File: src/rtl/mac_pkg.sv
// Shared MAC definitions: mode encodings, result width and the tagged result record.
package mac_pkg;

    localparam logic MODE_SUMP = 1'b0;
    localparam logic MODE_TRI  = 1'b1;

    localparam int MAC_DATA_W = 17;

    typedef struct packed {
        logic                  mode;
        logic [MAC_DATA_W-1:0] data;
    } mac_result_t;

endpackage

File: src/rtl/mac_result_fifo.sv
// Generic synchronous FIFO with extra-MSB pointers for full/empty disambiguation.
// Latency: a push at edge N is visible at pop_data after edge N; no bypass.
// Backpressure: none internal; the caller must not push when full unless popping.
module mac_result_fifo #(
    parameter int DEPTH = 8,
    parameter int WIDTH = 18
) (
    input  logic                     clk,
    input  logic                     reset,
    input  logic                     push,
    input  logic [WIDTH-1:0]         push_data,
    input  logic                     pop,
    output logic [WIDTH-1:0]         pop_data,
    output logic                     full,
    output logic                     empty,
    output logic [$clog2(DEPTH):0]   level
);

    localparam int AW = $clog2(DEPTH);
    localparam logic [AW:0] PTR_ONE = {{AW{1'b0}}, 1'b1};

    logic [WIDTH-1:0] mem [DEPTH];
    logic [AW:0]      wr_ptr;
    logic [AW:0]      rd_ptr;

    always_ff @(posedge clk) begin
        if (reset) begin
            wr_ptr <= '0;
            rd_ptr <= '0;
        end else begin
            if (push) wr_ptr <= wr_ptr + PTR_ONE;
            if (pop)  rd_ptr <= rd_ptr + PTR_ONE;
        end
    end

    // Storage is not reset; the pointers alone define which entries are live.
    always_ff @(posedge clk) begin
        if (push) mem[wr_ptr[AW-1:0]] <= push_data;
    end

    assign pop_data = mem[rd_ptr[AW-1:0]];
    assign empty    = (wr_ptr == rd_ptr);
    assign full     = (wr_ptr[AW] != rd_ptr[AW]) && (wr_ptr[AW-1:0] == rd_ptr[AW-1:0]);
    assign level    = wr_ptr - rd_ptr;

endmodule

File: src/rtl/mac_result_collector.sv
// Buffers mode-tagged MAC results for a valid/ready consumer; counts drops; MAC_COLLECT_SUM_EN adds a running sum.
// Latency: one cycle from valid_output to res_valid, no combinational input-to-output path.
// Backpressure: when full and not popping, the incoming result is dropped and recorded in overflow/drop_cnt.
module mac_result_collector
    import mac_pkg::*;
#(
    parameter int DATA_W = MAC_DATA_W,
    parameter int DEPTH  = 8,
    parameter int CNT_W  = 8,
    parameter int SUM_W  = 24
) (
    input  logic                     clk,
    input  logic                     reset,
    input  logic                     valid_output,
    input  logic [DATA_W-1:0]        final_output,
    input  logic                     mode,
    output logic                     res_valid,
    input  logic                     res_ready,
    output logic [DATA_W:0]          res_data,
    output logic [$clog2(DEPTH):0]   level,
    output logic                     overflow,
    output logic [CNT_W-1:0]         drop_cnt,
    input  logic                     clear_stats,
    output logic [SUM_W-1:0]         sum_out
);

    localparam logic [CNT_W-1:0] CNT_ONE = {{(CNT_W-1){1'b0}}, 1'b1};

    logic            full;
    logic            empty;
    logic            push;
    logic            pop;
    logic            drop;
    logic [DATA_W:0] head;
    logic [DATA_W:0] last;

    assign res_valid = !empty;
    assign pop       = res_valid && res_ready;
    // A pop frees a slot on the same edge, so a full FIFO can still accept.
    assign push      = valid_output && (!full || pop);
    assign drop      = valid_output && full && !pop;

    mac_result_fifo #(
        .DEPTH (DEPTH),
        .WIDTH (DATA_W + 1)
    ) u_fifo (
        .clk       (clk),
        .reset     (reset),
        .push      (push),
        .push_data ({mode, final_output}),
        .pop       (pop),
        .pop_data  (head),
        .full      (full),
        .empty     (empty),
        .level     (level)
    );

    // Remember the last delivered entry so res_data holds while empty.
    always_ff @(posedge clk) begin
        if (reset)    last <= '0;
        else if (pop) last <= head;
    end

    assign res_data = empty ? last : head;

    always_ff @(posedge clk) begin
        if (reset) begin
            overflow <= 1'b0;
            drop_cnt <= '0;
        end else if (drop) begin
            overflow <= 1'b1;
            if (clear_stats)    drop_cnt <= CNT_ONE;
            else if (!(&drop_cnt)) drop_cnt <= drop_cnt + CNT_ONE;
        end else if (clear_stats) begin
            overflow <= 1'b0;
            drop_cnt <= '0;
        end
    end

`ifdef MAC_COLLECT_SUM_EN
    logic [SUM_W-1:0] sum_q;
    logic [SUM_W-1:0] sum_base;
    logic [SUM_W:0]   sum_wide;
    logic [SUM_W-1:0] sum_next;

    always_comb begin
        sum_base = clear_stats ? '0 : sum_q;
        sum_wide = {1'b0, sum_base} + (SUM_W+1)'(final_output);
        sum_next = sum_base;
        if (push) sum_next = sum_wide[SUM_W] ? '1 : sum_wide[SUM_W-1:0];
    end

    always_ff @(posedge clk) begin
        if (reset) sum_q <= '0;
        else       sum_q <= sum_next;
    end

    assign sum_out = sum_q;
`else
    assign sum_out = '0;
`endif

endmodule

File: config.mk
export PLATFORM = asap7
export DESIGN_NAME = mac_result_collector
export DESIGN_NICKNAME = d
export VERILOG_FILES = /design/src/rtl/mac_pkg.sv /design/src/rtl/mac_result_fifo.sv /design/src/rtl/mac_result_collector.sv
export SDC_FILE = /design/constraint.sdc
export NUM_CORES = 1
export LEC_CHECK = 0
export BUFFER_PORTS_ARGS = -buffer_cell BUFx2_ASAP7_75t_R
export CAP_MARGIN = 25
export CORE_ASPECT_RATIO = 2
export CORE_MARGIN = 1
export CORE_UTILIZATION = 30
export CORNER = TC
export DETAILED_ROUTE_END_ITERATION = 8
export GPL_TIMING_DRIVEN = 0
export PLACE_DENSITY_LB_ADDON = 0.05
export SLEW_MARGIN = 20
export SYNTH_ARGS = -nofsm -noshare
export SYNTH_HDL_FRONTEND = slang
export SYNTH_SLANG_ARGS = --single-unit
File: constraint.sdc
# times in ps, capacitances in fF
create_clock -name clk -period 870 [get_ports clk]
set_clock_uncertainty 5 [all_clocks]
set_input_delay 130.5 -clock clk [delete_from_list [all_inputs] [get_ports clk]]
set_output_delay 130.5 -clock clk [all_outputs]
set_load 1 [all_outputs]
File: asap7_excerpts/config.mk
# From asap7/config.mk (excerpt)
# The design's config.mk overrides what is set with ?=.
export DONT_USE_CELLS          = *x1p*_ASAP7* *xp*_ASAP7*
export DONT_USE_CELLS          += SDF* ICG*
export IO_PLACER_H             ?= M4
export IO_PLACER_V             ?= M5
export PLACE_DENSITY ?= 0.60
export MIN_ROUTING_LAYER       ?= M2
export MIN_CLK_ROUTING_LAYER   ?= M4
export MAX_ROUTING_LAYER       ?= M7
File: asap7_excerpts/tech.lef
# From asap7/lef/asap7_tech_1x_201209.lef (excerpt)
LAYER M2
  TYPE ROUTING ;
  DIRECTION HORIZONTAL ;
  WIDTH 0.018 ;
  PITCH 0.045 0.036 ;
END M2
LAYER M3
  TYPE ROUTING ;
  DIRECTION VERTICAL ;
  PITCH 0.036 ;
  WIDTH 0.018 ;
END M3
LAYER M4
  TYPE ROUTING ;
  DIRECTION HORIZONTAL ;
  PITCH 0.048 ;
  WIDTH 0.024 ;
END M4
LAYER M5
  TYPE ROUTING ;
  DIRECTION VERTICAL ;
  PITCH 0.048 ;
  WIDTH 0.024 ;
END M5
LAYER M6
  TYPE ROUTING ;
  DIRECTION HORIZONTAL ;
  PITCH 0.064 ;
  WIDTH 0.032 ;
END M6
LAYER M7
  TYPE ROUTING ;
  DIRECTION VERTICAL ;
  PITCH 0.064 ;
  WIDTH 0.032 ;
  TYPE ROUTING ;
  DIRECTION VERTICAL ;
END M7
# From asap7/lef/asap7sc7p5t_28_R_1x_220121a.lef (excerpt)
SITE asap7sc7p5t
  CLASS CORE ;
  SIZE 0.054 BY 0.270 ;
END asap7sc7p5t
File: asap7_excerpts/setRC.tcl
# From asap7/setRC.tcl (excerpt)
# Resistance in kohm and capacitance in fF, per um of wire. Final timing uses extracted values instead.
set_layer_rc -layer M2 -resistance 4.62311E-02 -capacitance 1.84542E-01
set_layer_rc -layer M3 -resistance 3.63251E-02 -capacitance 1.53955E-01
set_layer_rc -layer M4 -resistance 2.03083E-02 -capacitance 1.89434E-01
set_layer_rc -layer M5 -resistance 1.93005E-02 -capacitance 1.71593E-01
set_layer_rc -layer M6 -resistance 1.18619E-02 -capacitance 1.76146E-01
set_layer_rc -layer M7 -resistance 1.25311E-02 -capacitance 1.47030E-01
set_wire_rc -signal -resistance 3.23151E-02 -capacitance 1.73323E-01
set_wire_rc -clock -resistance 5.13971E-02 -capacitance 1.44549E-01
File: asap7_excerpts/cells.lib
/* Excerpt of the cell library that the flow read, with its values unchanged. It holds, for a
   selection of cell families, the type with the most total area after synthesis of run 1. Some
   cells of the worst setup path after layout of run 1 are included. Some of that path's arcs have
   their delay table, with only the index points near the path's slews and loads. Of an arc's
   conditions, only those that set its delay on the path are kept. All files have the units and
   conditions of the first. Everything else is left out. */
/* asap7/lib/NLDM/asap7sc7p5t_AO_RVT_TT_nldm_211120.lib.gz */
library (asap7sc7p5t_AO_RVT_TT_nldm_211120) {
  delay_model : table_lookup;
  capacitive_load_unit (1,ff);
  leakage_power_unit : "1pW";
  time_unit : "1ps";
  voltage_unit : "1V";
  nom_temperature : 25;
  nom_voltage : 0.7;
  operating_conditions (PVT_0P7V_25C) {
    process : 1;
    temperature : 25;
    voltage : 0.7;
  }
  cell (AO21x1_ASAP7_75t_R) {
    area : 0.08748;
    leakage_power () {
      value : 121.333;
    }
    pin (Y) {
      direction : output;
      function : "(A1 * A2) + (B)";
      max_capacitance : 46.08;
    }
    pin (A1) {
      direction : input;
      capacitance : 0.556025;
    }
    pin (A2) {
      direction : input;
      capacitance : 0.57002;
    }
    pin (B) {
      direction : input;
      capacitance : 0.570737;
    }
  }
}
/* asap7/lib/NLDM/asap7sc7p5t_INVBUF_RVT_TT_nldm_220122.lib.gz */
library (asap7sc7p5t_INVBUF_RVT_TT_nldm_211120) {
  lu_table_template (delay_template_7x7_x1) {
    variable_1 : input_net_transition;
    variable_2 : total_output_net_capacitance;
  }
  cell (BUFx2_ASAP7_75t_R) {
    area : 0.0729;
    pin (Y) {
      direction : output;
      function : "A";
      max_capacitance : 92.16;
      timing () {
        related_pin : "A";
        timing_sense : positive_unate;
        timing_type : combinational;
        cell_fall (delay_template_7x7_x1) {
          index_1 ("10, 20, 40, 80, 160");
          index_2 ("1.44, 2.88, 5.76, 11.52, 23.04");
          values ( \
            "20.1543, 23.2247, 28.4881, 38.1668, 57.0363", \
            "23.8343, 26.8191, 32.0155, 41.7962, 60.6564", \
            "30.2713, 33.4216, 38.7057, 48.4234, 67.1997", \
            "39.1506, 42.5447, 48.1008, 57.9234, 76.8625", \
            "51.4428, 55.2048, 61.1634, 71.2342, 90.1515" \
          );
        }
      }
    }
    pin (A) {
      direction : input;
      capacitance : 0.534279;
    }
  }
  cell (INVx1_ASAP7_75t_R) {
    area : 0.04374;
    pin (Y) {
      direction : output;
      function : "!A";
      max_capacitance : 46.08;
      timing () {
        related_pin : "A";
        timing_sense : negative_unate;
        timing_type : combinational;
        cell_fall (delay_template_7x7_x1) {
          index_1 ("40, 80, 160");
          index_2 ("2.88, 5.76, 11.52");
          values ( \
            "24.5832, 35.049, 53.655", \
            "33.1966, 47.1425, 68.0362", \
            "44.3655, 63.7283, 92.1292" \
          );
        }
      }
    }
    pin (A) {
      direction : input;
      capacitance : 0.619928;
    }
  }
}
/* asap7/lib/NLDM/asap7sc7p5t_OA_RVT_TT_nldm_211120.lib.gz */
library (asap7sc7p5t_OA_RVT_TT_nldm_211120) {
  lu_table_template (delay_template_7x7_x1) {
    variable_1 : input_net_transition;
    variable_2 : total_output_net_capacitance;
  }
  cell (OA211x2_ASAP7_75t_R) {
    area : 0.11664;
    leakage_power () {
      value : 158.446;
    }
    pin (Y) {
      direction : output;
      function : "(A1 * B * C) + (A2 * B * C)";
      max_capacitance : 92.16;
      timing () {
        related_pin : "C";
        timing_sense : positive_unate;
        timing_type : combinational;
        when : "(A1 * A2 * B)";
        cell_fall (delay_template_7x7_x1) {
          index_1 ("40, 80");
          index_2 ("1.44, 2.88");
          values ( \
            "49.774, 53.8421", \
            "64.0913, 68.2256" \
          );
        }
      }
    }
    pin (A1) {
      direction : input;
      capacitance : 0.488092;
    }
    pin (A2) {
      direction : input;
      capacitance : 0.516908;
    }
    pin (B) {
      direction : input;
      capacitance : 0.393812;
    }
    pin (C) {
      direction : input;
      capacitance : 0.404454;
    }
  }
}
/* asap7/lib/NLDM/asap7sc7p5t_SEQ_RVT_TT_nldm_220123.lib */
library (asap7sc7p5t_SEQ_RVT_TT_nldm_220123) {
  lu_table_template (delay_template_7x7) {
    variable_1 : input_net_transition;
    variable_2 : total_output_net_capacitance;
  }
  cell (DFFHQNx1_ASAP7_75t_R) {
    area : 0.2916;
    leakage_power () {
      value : 229.737;
    }
    pin (QN) {
      direction : output;
      function : "IQN";
      max_capacitance : 46.08;
      timing () {
        related_pin : "CLK";
        timing_sense : non_unate;
        timing_type : rising_edge;
        cell_rise (delay_template_7x7) {
          index_1 ("10, 20, 40");
          index_2 ("5.76, 11.52");
          values ( \
            "74.7336, 98.3684", \
            "77.9935, 101.628", \
            "83.3979, 107.046" \
          );
        }
      }
    }
    pin (CLK) {
      direction : input;
      capacitance : 0.474736;
    }
    pin (D) {
      direction : input;
      capacitance : 0.558822;
    }
    ff (IQN,IQNN) {
      clocked_on : "CLK";
      next_state : "!D";
    }
  }
}
/* asap7/lib/NLDM/asap7sc7p5t_SIMPLE_RVT_TT_nldm_211120.lib.gz */
library (asap7sc7p5t_SIMPLE_RVT_TT_nldm_211120) {
  lu_table_template (delay_template_7x7_x1) {
    variable_1 : input_net_transition;
    variable_2 : total_output_net_capacitance;
  }
  cell (AND3x1_ASAP7_75t_R) {
    area : 0.08748;
    leakage_power () {
      value : 100.76;
    }
    pin (Y) {
      direction : output;
      function : "(A * B * C)";
      max_capacitance : 46.08;
    }
    pin (A) {
      direction : input;
      capacitance : 0.589755;
    }
    pin (B) {
      direction : input;
      capacitance : 0.553015;
    }
    pin (C) {
      direction : input;
      capacitance : 0.55229;
    }
  }
  cell (OR3x1_ASAP7_75t_R) {
    area : 0.08748;
    pin (Y) {
      direction : output;
      function : "(A) + (B) + (C)";
      max_capacitance : 46.08;
      timing () {
        related_pin : "C";
        timing_sense : positive_unate;
        timing_type : combinational;
        cell_fall (delay_template_7x7_x1) {
          index_1 ("10, 20");
          index_2 ("2.88, 5.76, 11.52");
          values ( \
            "38.621, 48.8835, 68.0187", \
            "40.6799, 50.9759, 70.111" \
          );
        }
      }
    }
    pin (A) {
      direction : input;
      capacitance : 0.591509;
    }
    pin (B) {
      direction : input;
      capacitance : 0.553062;
    }
    pin (C) {
      direction : input;
      capacitance : 0.553348;
    }
  }
}
======== Word level (Yosys, flattened, before mapping) ========
Memory sizes are Yosys's and may differ from the RTL's. A register that Yosys moved wholly into a read port is not among the register bits.
Cells that the tools add are included.
word-level totals
  output and inout bits ................... 56
  logic and storage cells ................. 37
  bits in writable memories ............... 144
  input port bits ......................... 23
  memories ................................ 1
  register bits ........................... 35
operators by class
  add/sub/neg operators ................... 4
  muxes and demuxes ....................... 11
  reduce and logical (&&, ||, !) cells .... 12
  equal/unequal tests ..................... 4
memory list
  name        words  width  rd ports  clocked after memory_dff  wr ports  RTL line               source
  u_fifo.mem  8      18     1         1                         1         mac_result_fifo.sv:22  logic [WIDTH-1:0] mem [DEPTH];
operator list
  cell                   number
  $mux W8                4
  $mux W18               1
  $add A4 B1 Y4 const B  2
  $add A8 B1 Y8 const B  1
  $reduce_and A8 Y1      1
  $mux W3                2
  $logic_and A1 B1 Y1    5
  $eq A4 B4 Y1           1
  $mux W1                4
  $sub A4 B4 Y4          1
  $eq A3 B3 Y1           1
  $logic_not A1 Y1       3
  $ne A2 B2 Y1 const B   1
  $reduce_and A2 Y1      1
  $reduce_bool A2 Y1     1
  $logic_or A1 B1 Y1     1
  $ne A1 B1 Y1           1

======== Logic depth before layout (Yosys ltp) ========
Gate-level depths: netlist of run 1.
  depth after elaboration ................. 7
  mapped depth ............................ 9
  depth with buffers taken out ............ 5

======== Cells and area by module ========
Synthesis of run 1 repeated with hierarchy kept, for this count alone.
second synthesis, totals
  cell total of the unflattened synthesis .. 1004
  area, all modules ....................... 129.704 um^2
modules (own cells, without submodules)
  module                area an instance (um^2)  instances  cells each
  mac_result_fifo       106.492                  1          815
  mac_result_collector  23.211                   1          189

======== Worst setup path before layout of run 1 ========
No wires, ideal clock.
  path kind ............................... reg2out
  start ................................... register u_fifo.wr_ptr[2]
  end ..................................... output port res_data[10]
  stages on the path, launching flop included .. 8
  setup slack ............................. 464.9 ps
  arrival time ............................ 269.6 ps
  cells stage by stage .................... DFFHQNx1 BUFx2 XOR2x2 OR4x1 BUFx3 BUFx3 BUFx3 AO31x2
on the way
  longest elaborated chain between the ends .. 2
RTL lines
  what                      RTL line                    source
  start: declaration        mac_result_fifo.sv:23       logic [AW:0] wr_ptr;
  start signal: assignment  mac_result_fifo.sv:31       if (push) wr_ptr <= wr_ptr + PTR_ONE;
  $eq A4 B4 Y1              mac_result_fifo.sv:42       assign empty = (wr_ptr == rd_ptr);
  $mux W18                  mac_result_collector.sv:64  assign res_data = empty ? last : head;
  end: declaration          mac_result_collector.sv:19  output logic [DATA_W:0] res_data,
Every way passes these cells.

======== Cells and area after synthesis of run 1, for the excerpt's cell types ========
cells by type
  library cell      number  total area (um^2)
  DFFHQNx1          182     53.071
  AO21x1            116     10.148
  AND3x1            115     10.060
  OA211x2           74      8.631
  INVx1             165     7.217
  OR3x1             76      6.648
  BUFx2             88      6.415
  other types (29)  289     35.327
  total             1105    137.519

======== Cell delays on the worst setup path of the routed design of run 1 ========
Loads are pin plus wire capacitance. Wire resistance can move a delay away from a plain table lookup.
launch
  path kind ............................... reg2out
  clock arrival at the launching flip-flop .. 80.5 ps
arc by arc
  library cell  pins     edge in and out  wire delay to the input (ps)  input transition (ps)  output load (fF)  arc delay (ps)  output arrival (ps)
  DFFHQNx1      CLK->QN  rise->rise       0.0                           14.5                   8.29              86.1            166.6
  INVx1         A->Y     rise->fall       1.6                           85.4                   8.89              58.0            226.1
  BUFx2         A->Y     fall->fall       4.4                           82.0                   9.52              52.1            282.6
  OA211x2       C->Y     fall->fall       6.4                           46.3                   0.98              50.7            339.7
  OR3x1         C->Y     fall->fall       0.2                           14.0                   4.40              44.0            383.9
  AO31x2        A2->Y    fall->fall       1.9                           40.3                   1.91              28.2            414.0
  BUFx2         A->Y     fall->fall       0.5                           12.1                   1.28              20.5            435.0
end of the path
  arrival time ............................ 435.2 ps
  data required time ...................... 734.5 ps
  setup slack ............................. 299.3 ps

==> run metrics, run 1 <==
required time of the critical path=735 ps; CP Capture Type=output pin; hold buffer count at cts=0; Hold Path Class=register to register; Reg2Reg Launch Point=u_fifo.wr_ptr[2]; Fin. Hold Viols=0; Remaining DRCs=0; Worst Reg2Reg Path Length in Cells=7; peak supply drop=1.78 mV; Mapped Cells=1105; Ports=79; area added between synthesis and finish=13.7%; core region area=452 µm²; number of buffers created by CTS=17; Worst Hold Depth=2; clock latency on the worst-skew pair=82 ps; Fill cells=2229; critical path class=register to output pin; Die ar.=553 µm²; yosys warns=1; Antenna Nets Post-Route=0; CP Launch Type=register; Async SR Flop Fraction=0; via density per instance=6.99; CTS tree=built; highest metal used=M5; DR iter-0 viols=190; setup_tns=0 ps; achievable frequency=1.75 GHz; Total GRT Usage=0.0937; Max clock buf depth=2; GRT overflow=0; syn avg cell area=0.124 µm²; clock-pin slew on the worst setup and hold paths=16 ps; Synth Cell Area=138 µm²; RSZ-0062 raised after global routing=no; Cell variety after synth=36; Post CTS Setup Buffer Count=0; first-pass GRT wire length=6.03 mm; Pwr per Cell Area=5120 mW/mm²; post_cts resized=0; post-route cell area=156 µm²; Slew headroom=0.703; HPWL after DPL=3.27 mm; Clock Tree Root=BUFx8; Diodes inserted=0; Crit path arrival time=435 ps; CTS H-tree lvls=4; status=completed; Period minus WS final=571 ps; vias in the first global route=8978; Routed WL per cell=3.03 µm; Reg-to-Reg End=u_fifo.mem[1][11]; worst hold margin=60.1 ps; WL M3=2.59 mm; Die W=17.1 µm; M4 WL=180 µm; largest net degree at the start of global routing=17; most common cell after layout, fill and taps aside=DFFHQNx1; max-slew violation count=0; Post-synth top flop=DFFHQNx1; hold endpoint=overflow; detailed-route via count=10025; most frequent cells in the layout=DFFHQNx1 (182), INVx1 (165), BUFx2 (141); share of layout cells above drive strength 1=0.314; register area share after synthesis=0.386; crit-path max FO=10; row count=111; placed cell areas=149 µm²; Max Cap Violations=0; Placer Congestion=0.558; # clock sinks=182; R2R Setup Slk=519 ps; Worst Hold Launch=overflow; flops & latches, synth=182; Tightest Pin Transition=95.0 ps; final setup fails=0; LEAKAGE=143 nW; fin nets=1224; final period utilization=0.656; WL final=4.34 mm; TritonRoute pass-1 iters=4; Die Height=32.3 µm; IO buf count=52; WL M2=1.49 mm; starting density of the core=0.305
[worst max-delay path by stage]
| stage | endpoint | cells past startpoint |
|---|---|---|
| 2_1_floorplan | res_data[10] | 7 |
| 3_3_place_gp | res_data[4] | 6 |
| 3_5_place_dp | res_data[4] | 6 |
| 4_1_cts | res_data[4] | 6 |
| 5_1_grt | res_data[4] | 6 |
| 6_report | res_data[4] | 6 |
[registers in the layout, summed over array words and instances, names as in the netlist, named ones only]
signal         count
drop_cnt           8
u_fifo.wr_ptr      4
last              18
u_fifo.mem       144
u_fifo.rd_ptr      4
overflow           1
[area by class of cell]
class                           instances  area [µm²]  area share
Sequential cell                       182        53.1       0.339
Multi-Input combinational cell        643        68.0       0.435
Tie cell                               24        1.05     0.00671
Clock inverter                          9       0.685     0.00438
Clock buffer                           23        6.87      0.0439
Inverter                              166        7.30      0.0467
Timing Repair Buffer                   52        3.79      0.0242
Buffer                                113        9.07      0.0580
Tap cell                              222        6.47      0.0414
[Yosys cell counts (19+ instances only)]
master	n	area, µm²
DFFHQNx1	182	53.1
OR3x1	76	6.65
BUFx2	88	6.42
AO31x2	37	8.63
INVx1	165	7.22
OA21x2	38	3.88
BUFx3	19	1.66
OA211x2	74	8.63
NOR2x1	28	2.45
AND3x1	115	10.1
AO21x1	116	10.1
NAND2x1	75	6.56
[where the power goes]
part | internal (mW) | switching (mW)
clock | 0.172 | 0.110
combinational | 0.0899 | 0.0970
sequential | 0.311 | 0.0201
total | 0.573 | 0.227
[worst max-delay path, stage by stage (launching register included)]
cell	delay [ps]
DFFHQNx1	86
INVx1	58
BUFx2	52
OA211x2	51
OR3x1	44
AO31x2	28
BUFx2	21
[logic make-up (layout without fill, tap and decap cells)]
kind of cell	count (synthesis)	count (layout)	share of synthesized area
other	1	24	0.000318
AND/OR/NAND/NOR	341	341	0.224
AO/OA/AOI/OAI	292	292	0.258
adder cells (fa/ha/maj)	2	2	0.00297
buffers and inverters	279	363	0.119
flip-flops	182	182	0.386
XOR/XNOR	8	8	0.00944
[routing by layer]
metal	vias to the layer above	GRT usage
M4	38	0.0181
M7	-	0
M3	370	0.236
M1	3883	-
M6	0	0
M2	5734	0.171
M5	0	0.0200
[through the flow]
| step | setup slack [ps] | cells | power (mW) | util |
|---|---|---|---|---|
| after floorplan | 465 | 1128 | 0.481 | - |
| after global placement | 386 | 1402 | 0.526 | 0.330 |
| after detailed placement | 385 | 1402 | 0.526 | 0.330 |
| after global routing | 287 | 1434 | 0.823 | 0.346 |
| after CTS | 297 | 1434 | 0.806 | 0.346 |
| final | 299 | 1434 | 0.801 | 0.346 |
No activity file was read; power rests on OpenSTA's default activity.
==> inputs of run 2 (changes only) <==
==> constraint.sdc (replaced) <==
# times in ps, capacitances in fF
create_clock -name clk -period 480 [get_ports clk]
set_clock_uncertainty 5 [all_clocks]
set_input_delay 72 -clock clk [delete_from_list [all_inputs] [get_ports clk]]
set_output_delay 72 -clock clk [all_outputs]
set_load 1 [all_outputs]
==> run 2 against run 1 <==
  * Critical path depth is 1 higher
  * Count of clock-buffer cells in the layout stayed put
  * Routed wire length is 0.44% lower
==> run metrics, run 2 (same netlist as run 1, synthesis figures left out) <==
Seq pwr share=0.413 (about the same); WL final=4.33 mm (-0.44%); Slew headroom=0.738 (+0.0348); Die Height=32.3 µm (unchanged); Clk network pwr share=0.353 (about the same); first-pass GRT wire length=6.03 mm (unchanged); WL M3=2.58 mm (-0.27%); starting density of the core=0.305 (unchanged); # clock sinks=182 (unchanged); M4 WL=172 µm (-4.4%); final period utilization=0.971; largest net degree at the start of global routing=17 (unchanged); Antenna Nets Post-Route=0 (unchanged); core region area=452 µm² (unchanged); Tightest Pin Transition=83.8 ps (-11.1 ps); WL M2=1.49 mm (-0.40%); Placer Congestion=0.558 (unchanged); RSZ-0062 raised after global routing=no; IO buf count=52 (unchanged); TritonRoute pass-1 iters=4 (unchanged); critical path class=register to output pin; Crit path largest cell delay=48 ps (-38 ps); GRT overflow=0 (unchanged); fin nets=1226 (+0.16%); row count=111 (unchanged); Net Switching=412 µW (+81%); Diodes inserted=0 (unchanged); final setup fails=0 (unchanged); Gate power share=0.235 (about the same); HPWL after DPL=3.27 mm (unchanged); required time of the critical path=403 ps (-332 ps); Largest register FFs=144 (unchanged); vias in the first global route=8977 (-0.011%); Ports=79 (unchanged); crit-path max FO=10 (unchanged); status=completed; LEAKAGE=144 nW (+0.60%); share of layout cells above drive strength 1=0.316 (+0.00278); Period minus WS final=466 ps; max-slew violation count=0 (unchanged); most frequent cells in the layout=DFFHQNx1 (181), INVx1 (164), BUFx2 (133); achievable frequency=2.15 GHz; detailed-route via count=9993 (-0.32%); Fin. Hold Viols=0 (unchanged); Pwr per Cell Area=9270 mW/mm² (+81%); Max Cap Violations=0 (unchanged); highest metal used=M5; slowest stage cell, crit path=DFFHQNx1; area added between synthesis and finish=13.9%; worst setup margin=13.9 ps (-285 ps); CTS H-tree lvls=4 (unchanged); CTS tree=built; Crit path arrival time=389 ps (-46 ps); pre-CTS WS=53.6 ps (-331 ps); most common cell after layout, fill and taps aside=DFFHQNx1; Remaining DRCs=0 (unchanged); Most Frequent Cell on Critical Path=BUFx2; clock-pin slew on the worst setup and hold paths=15 ps (about the same); switching part of the total=0.284 (-0.000428); CP Capture Type=output pin; number of buffers created by CTS=17 (unchanged); setup_tns=0 ps (unchanged); Fill cells=2225 (-0.18%); CP Launch Type=register; Hold Path Class=input port to register; hold buffer count at cts=0 (unchanged); Max clock buf depth=2 (unchanged); R2R Setup Slk=135 ps (-384 ps); Die ar.=553 µm² (unchanged); crit path cell chain=BUFx2 -> BUFx3 -> BUFx2 -> OA211x2 -> OR3x1 -> AO31x2 -> BUFx2; Routed WL per cell=3.01 µm (-0.58%); Die W=17.1 µm (unchanged); Clock Tree Root=BUFx8; Cell Int Power=1.04 mW (+82%); DR iter-0 viols=199 (+4.7%); clock latency on the worst-skew pair=83 ps (about the same); Total GRT Usage=0.0937 (unchanged); peak supply drop=3.23 mV (+81%); via density per instance=6.96 (-0.46%)
-- run 2: cell count changes in the layout (fill, tap and decap cells not counted) --
cell and change:
DFFHQNx2 +1, BUFx3 +10, INVx2 +1, BUFx2 -8, INVx1 -1, DFFHQNx1 -1
-- run 2: stage by stage --
stage / cell area (µm²) / hold WS [ps] / power [mW] / instances / util
global placement: 149 / 59.4 / 0.954 / 1402 / 0.330
global route: 157 / 21.6 / 1.49 / 1436 / 0.347
floorplan: 139 / 58.6 / 0.873 / 1128 / -
detailed placement: 149 / 59.8 / 0.954 / 1402 / 0.330
CTS: 156 / 20.8 / 1.46 / 1434 / 0.346
finish: 157 / 23.1 / 1.45 / 1436 / 0.347
-- run 2: power groups by stage --
stage / registers [mW] / logic, mW / clock network, mW
floorplan: 0.609 / 0.263 / 0
global placement: 0.613 / 0.341 / 0
detailed placement: 0.613 / 0.340 / 0
CTS: 0.600 / 0.343 / 0.519
global route: 0.602 / 0.359 / 0.531
finish: 0.599 / 0.341 / 0.512
-- run 2: path summary, 6_finish.rpt --
path | from | end | cells past startpoint
max | register | res_data[4] | 7
min reg2reg | overflow | overflow | 2
max reg2reg | u_fifo.wr_ptr[2] | u_fifo.mem[1][11] | 7
min | reset | last[17] | 3
-- run 2: area by class of cell --
type | count | area (µm²) | area share
sequential | 182 | 53.1 | 0.339
timing repair buffer | 55 | 4.05 | 0.0259
buffer | 112 | 9.10 | 0.0581
tap | 222 | 6.47 | 0.0413
tie | 24 | 1.05 | 0.00670
multi-input combinational | 643 | 68.0 | 0.434
clock buffer | 23 | 6.87 | 0.0438
inverter | 166 | 7.32 | 0.0467
clock inverter | 9 | 0.685 | 0.00437
-- run 2: per-layer routing --
layer | vias up | track usage
M7 | - | 0
M6 | 0 | 0
M5 | 0 | 0.0200
M4 | 44 | 0.0181
M3 | 400 | 0.236
M2 | 5662 | 0.171
M1 | 3887 | -
-- run 2: worst max-delay path, delay by kind of cell (launching register included) --
kind | cells | cell delay (ps)
DFF | 1 | 48
buffers and inverters | 4 | 138
AOI/OAI and AO/OA | 2 | 67
and+or+nand+nor | 1 | 43
-- run 2: what timing repair did --
item | in CTS | in global routing
setup endpoints to repair | 18 | 18
gates resized for setup | 5 | 5
setup buffers | 0 | 3
==> inputs of run 3 (changes only) <==
--- a/config.mk
+++ b/config.mk
@@ -7,13 +7,13 @@
 export LEC_CHECK = 0
 export BUFFER_PORTS_ARGS = -buffer_cell BUFx2_ASAP7_75t_R
 export CAP_MARGIN = 25
-export CORE_ASPECT_RATIO = 2
+export CORE_ASPECT_RATIO = 0.7
 export CORE_MARGIN = 1
 export CORE_UTILIZATION = 30
 export CORNER = TC
 export DETAILED_ROUTE_END_ITERATION = 8
 export GPL_TIMING_DRIVEN = 0
-export PLACE_DENSITY_LB_ADDON = 0.05
+export PLACE_DENSITY_LB_ADDON = 0.15
 export SLEW_MARGIN = 20
 export SYNTH_ARGS = -nofsm -noshare
 export SYNTH_HDL_FRONTEND = slang
==> constraint.sdc (replaced) <==
# times in ps, capacitances in fF
create_clock -name clk -period 522 [get_ports clk]
set_clock_uncertainty 5 [all_clocks]
set_input_delay 78.3 -clock clk [delete_from_list [all_inputs] [get_ports clk]]
set_output_delay 78.3 -clock clk [all_outputs]
set_load 1 [all_outputs]
==> run 3 against run 2 <==
  * First-iteration DRC count increased by 12%
  * Largest cell class unchanged
  * Hold slack improved by 8.7 ps
  * Highest routed layer unchanged
  * Routed wire length decreased by 17%
  * Global-route usage down 1.5 points
  * Utilization decreased by 0.57 points
==> run metrics, run 3 (same netlist as run 1, synthesis figures left out) <==
starting density of the core=0.302 (-0.00243); share of layout cells above drive strength 1=0.314 (-0.00278); final setup fails=0 (unchanged); Multi-input gate area=68.0 µm² (unchanged); Routed WL per cell=2.61 µm (-13%); Reg-to-Reg End=u_fifo.mem[2][12]; detailed-route via count=10090 (+0.97%); M4 WL=267 µm (+55%); row count=66 (-41%); Slew headroom=0.689 (-0.0490); clock-pin slew on the worst setup and hold paths=14 ps (about the same); most common cell after layout, fill and taps aside=DFFHQNx1; LEAKAGE=144 nW (+0.14%); Period minus WS final=506 ps; critical path class=register to output pin; Die Height=19.9 µm (-38%); hold buffer count at cts=0 (unchanged); status=completed; Reg2Reg Launch Point=u_fifo.wr_ptr[2]; CP Capture Type=output pin; largest net degree at the start of global routing=17 (unchanged); Fin. Hold Viols=0 (unchanged); Worst Hold Launch=reset; peak supply drop=3.52 mV (+8.8%); CP Launch Type=register; vias in the first global route=8536 (-4.9%); Fill cells=2226 (+0.045%); CTS H-tree lvls=4 (unchanged); RSZ-0062 raised after global routing=no; # clock sinks=182 (unchanged); most frequent cells in the layout=DFFHQNx1 (182), INVx1 (165), BUFx2 (142); WL final=3.59 mm (-17%); Die W=27.6 µm (+61%); Remaining DRCs=0 (unchanged); final std cells w/o fill=1378 (-4.0%); Ports=79 (unchanged); Seq pwr share=0.405 (-0.008); Post CTS Setup Buffer Count=0 (unchanged); Hold Path Class=input port to register; Cell Int Power=985 µW (-5.3%); Placer Congestion=0.567 (+1.7%); crit-path max FO=10 (unchanged); GRT overflow=0 (unchanged); setup_tns=0 ps (unchanged); Max clock buf depth=2 (unchanged); post_cts resized=0 (-5); via density per instance=7.32 (+5.2%); number of buffers created by CTS=17 (unchanged); Pwr per Cell Area=8760 mW/mm² (-5.5%); hold endpoint=last[17]; switching part of the total=0.275 (-0.00822); WL M2=1.89 mm (+27%); CTS tree=built; Max Cap Violations=0 (unchanged); sequential cell area=53.1 µm² (about the same); Diodes inserted=0 (unchanged); Clock Tree Root=BUFx8; IO buf count=52 (unchanged); max-slew violation count=0 (unchanged); DR iter-0 viols=222 (+12%); WL M3=1.34 mm (-48%); Gate power share=0.228 (-0.007); Clk network pwr share=0.367 (+0.014); clock latency on the worst-skew pair=84 ps (about the same); achievable frequency=1.98 GHz; R2R Setup Slk=182 ps (+48 ps); first-pass GRT wire length=5.21 mm (-14%); fin nets=1224 (-0.16%); placed cell count=1346 (-4.0%); core region area=455 µm² (+0.80%); Die ar.=549 µm² (-0.69%); Largest register FFs=144 (unchanged); required time of the critical path=439 ps (+36 ps); HPWL after DPL=2.69 mm (-18%); Worst Reg2Reg Path Length in Cells=8 (+1); Crit path arrival time=422 ps (+33 ps); area added between synthesis and finish=12.9%; Worst Hold Depth=3 (unchanged); Net Switching=375 µW (-9.1%); TritonRoute pass-1 iters=4 (unchanged); final period utilization=0.969; Tightest Pin Transition=99.5 ps (+15.7 ps); Total GRT Usage=0.0790 (-0.0147); Antenna Nets Post-Route=0 (unchanged)
## run 3: worst max-delay path by stage
stage	from	to	slack (ps)	cells past startpoint
global placement	register	res_data[0]	110	6
CTS	register	res_data[5]	19	6
detailed placement	register	res_data[5]	109	6
global route	register	res_data[5]	4	6
finish	register	res_data[0]	16	6
floorplan	u_fifo.wr_ptr[2]	res_data[10]	169	7
## run 3: per-layer routing
| metal | share of wire | up-vias | global-route usage |
|---|---|---|---|
| M1 | - | 3884 | - |
| M2 | 0.53 | 5592 | 0.230 |
| M3 | 0.37 | 535 | 0.119 |
| M4 | 0.074 | 79 | 0.0199 |
| M5 | 0.026 | 0 | 0.0210 |
| M6 | 0 | 0 | 0 |
| M7 | 0 | - | 0 |
## run 3: cell type report
cell class              instances  share of cell area
plain buffers                 113              0.0584
clock buffers                  27              0.0496
clock inverters                 5             0.00300
inverters                     166              0.0470
multi-input cells             643               0.438
flip-flops and latches        182               0.342
well taps                     166              0.0312
tie cells                      24             0.00676
repair buffers                 52              0.0244
## run 3: worst max-delay path, stage by stage, from the launching register on
cell      delay (ps)
DFFHQNx1          90
INVx1             57
BUFx2             49
OA211x2           45
OR3x1             46
AO31x2            26
BUFx2             19
## run 3: through the flow
stage | utilization | hold slack, ps | total power [mW] | instance area [µm²] | setup slack [ps]
finish | 0.341 | 31.9 | 1.36 | 155 | 16.4
global route | 0.341 | 29.8 | 1.40 | 155 | 3.70
CTS | 0.341 | 28.9 | 1.37 | 155 | 18.7
detailed placement | 0.323 | 59.9 | 0.874 | 147 | 109
global placement | 0.323 | 59.9 | 0.873 | 147 | 110
floorplan | - | 58.6 | 0.802 | 139 | 169
## run 3: power groups by stage
stage	clock (mW)	combinational, mW	sequential [mW]
2_1_floorplan	0	0.242	0.560
3_3_place_gp	0	0.309	0.564
3_5_place_dp	0	0.310	0.564
4_1_cts	0.503	0.311	0.552
5_1_grt	0.516	0.327	0.554
6_report	0.499	0.310	0.551
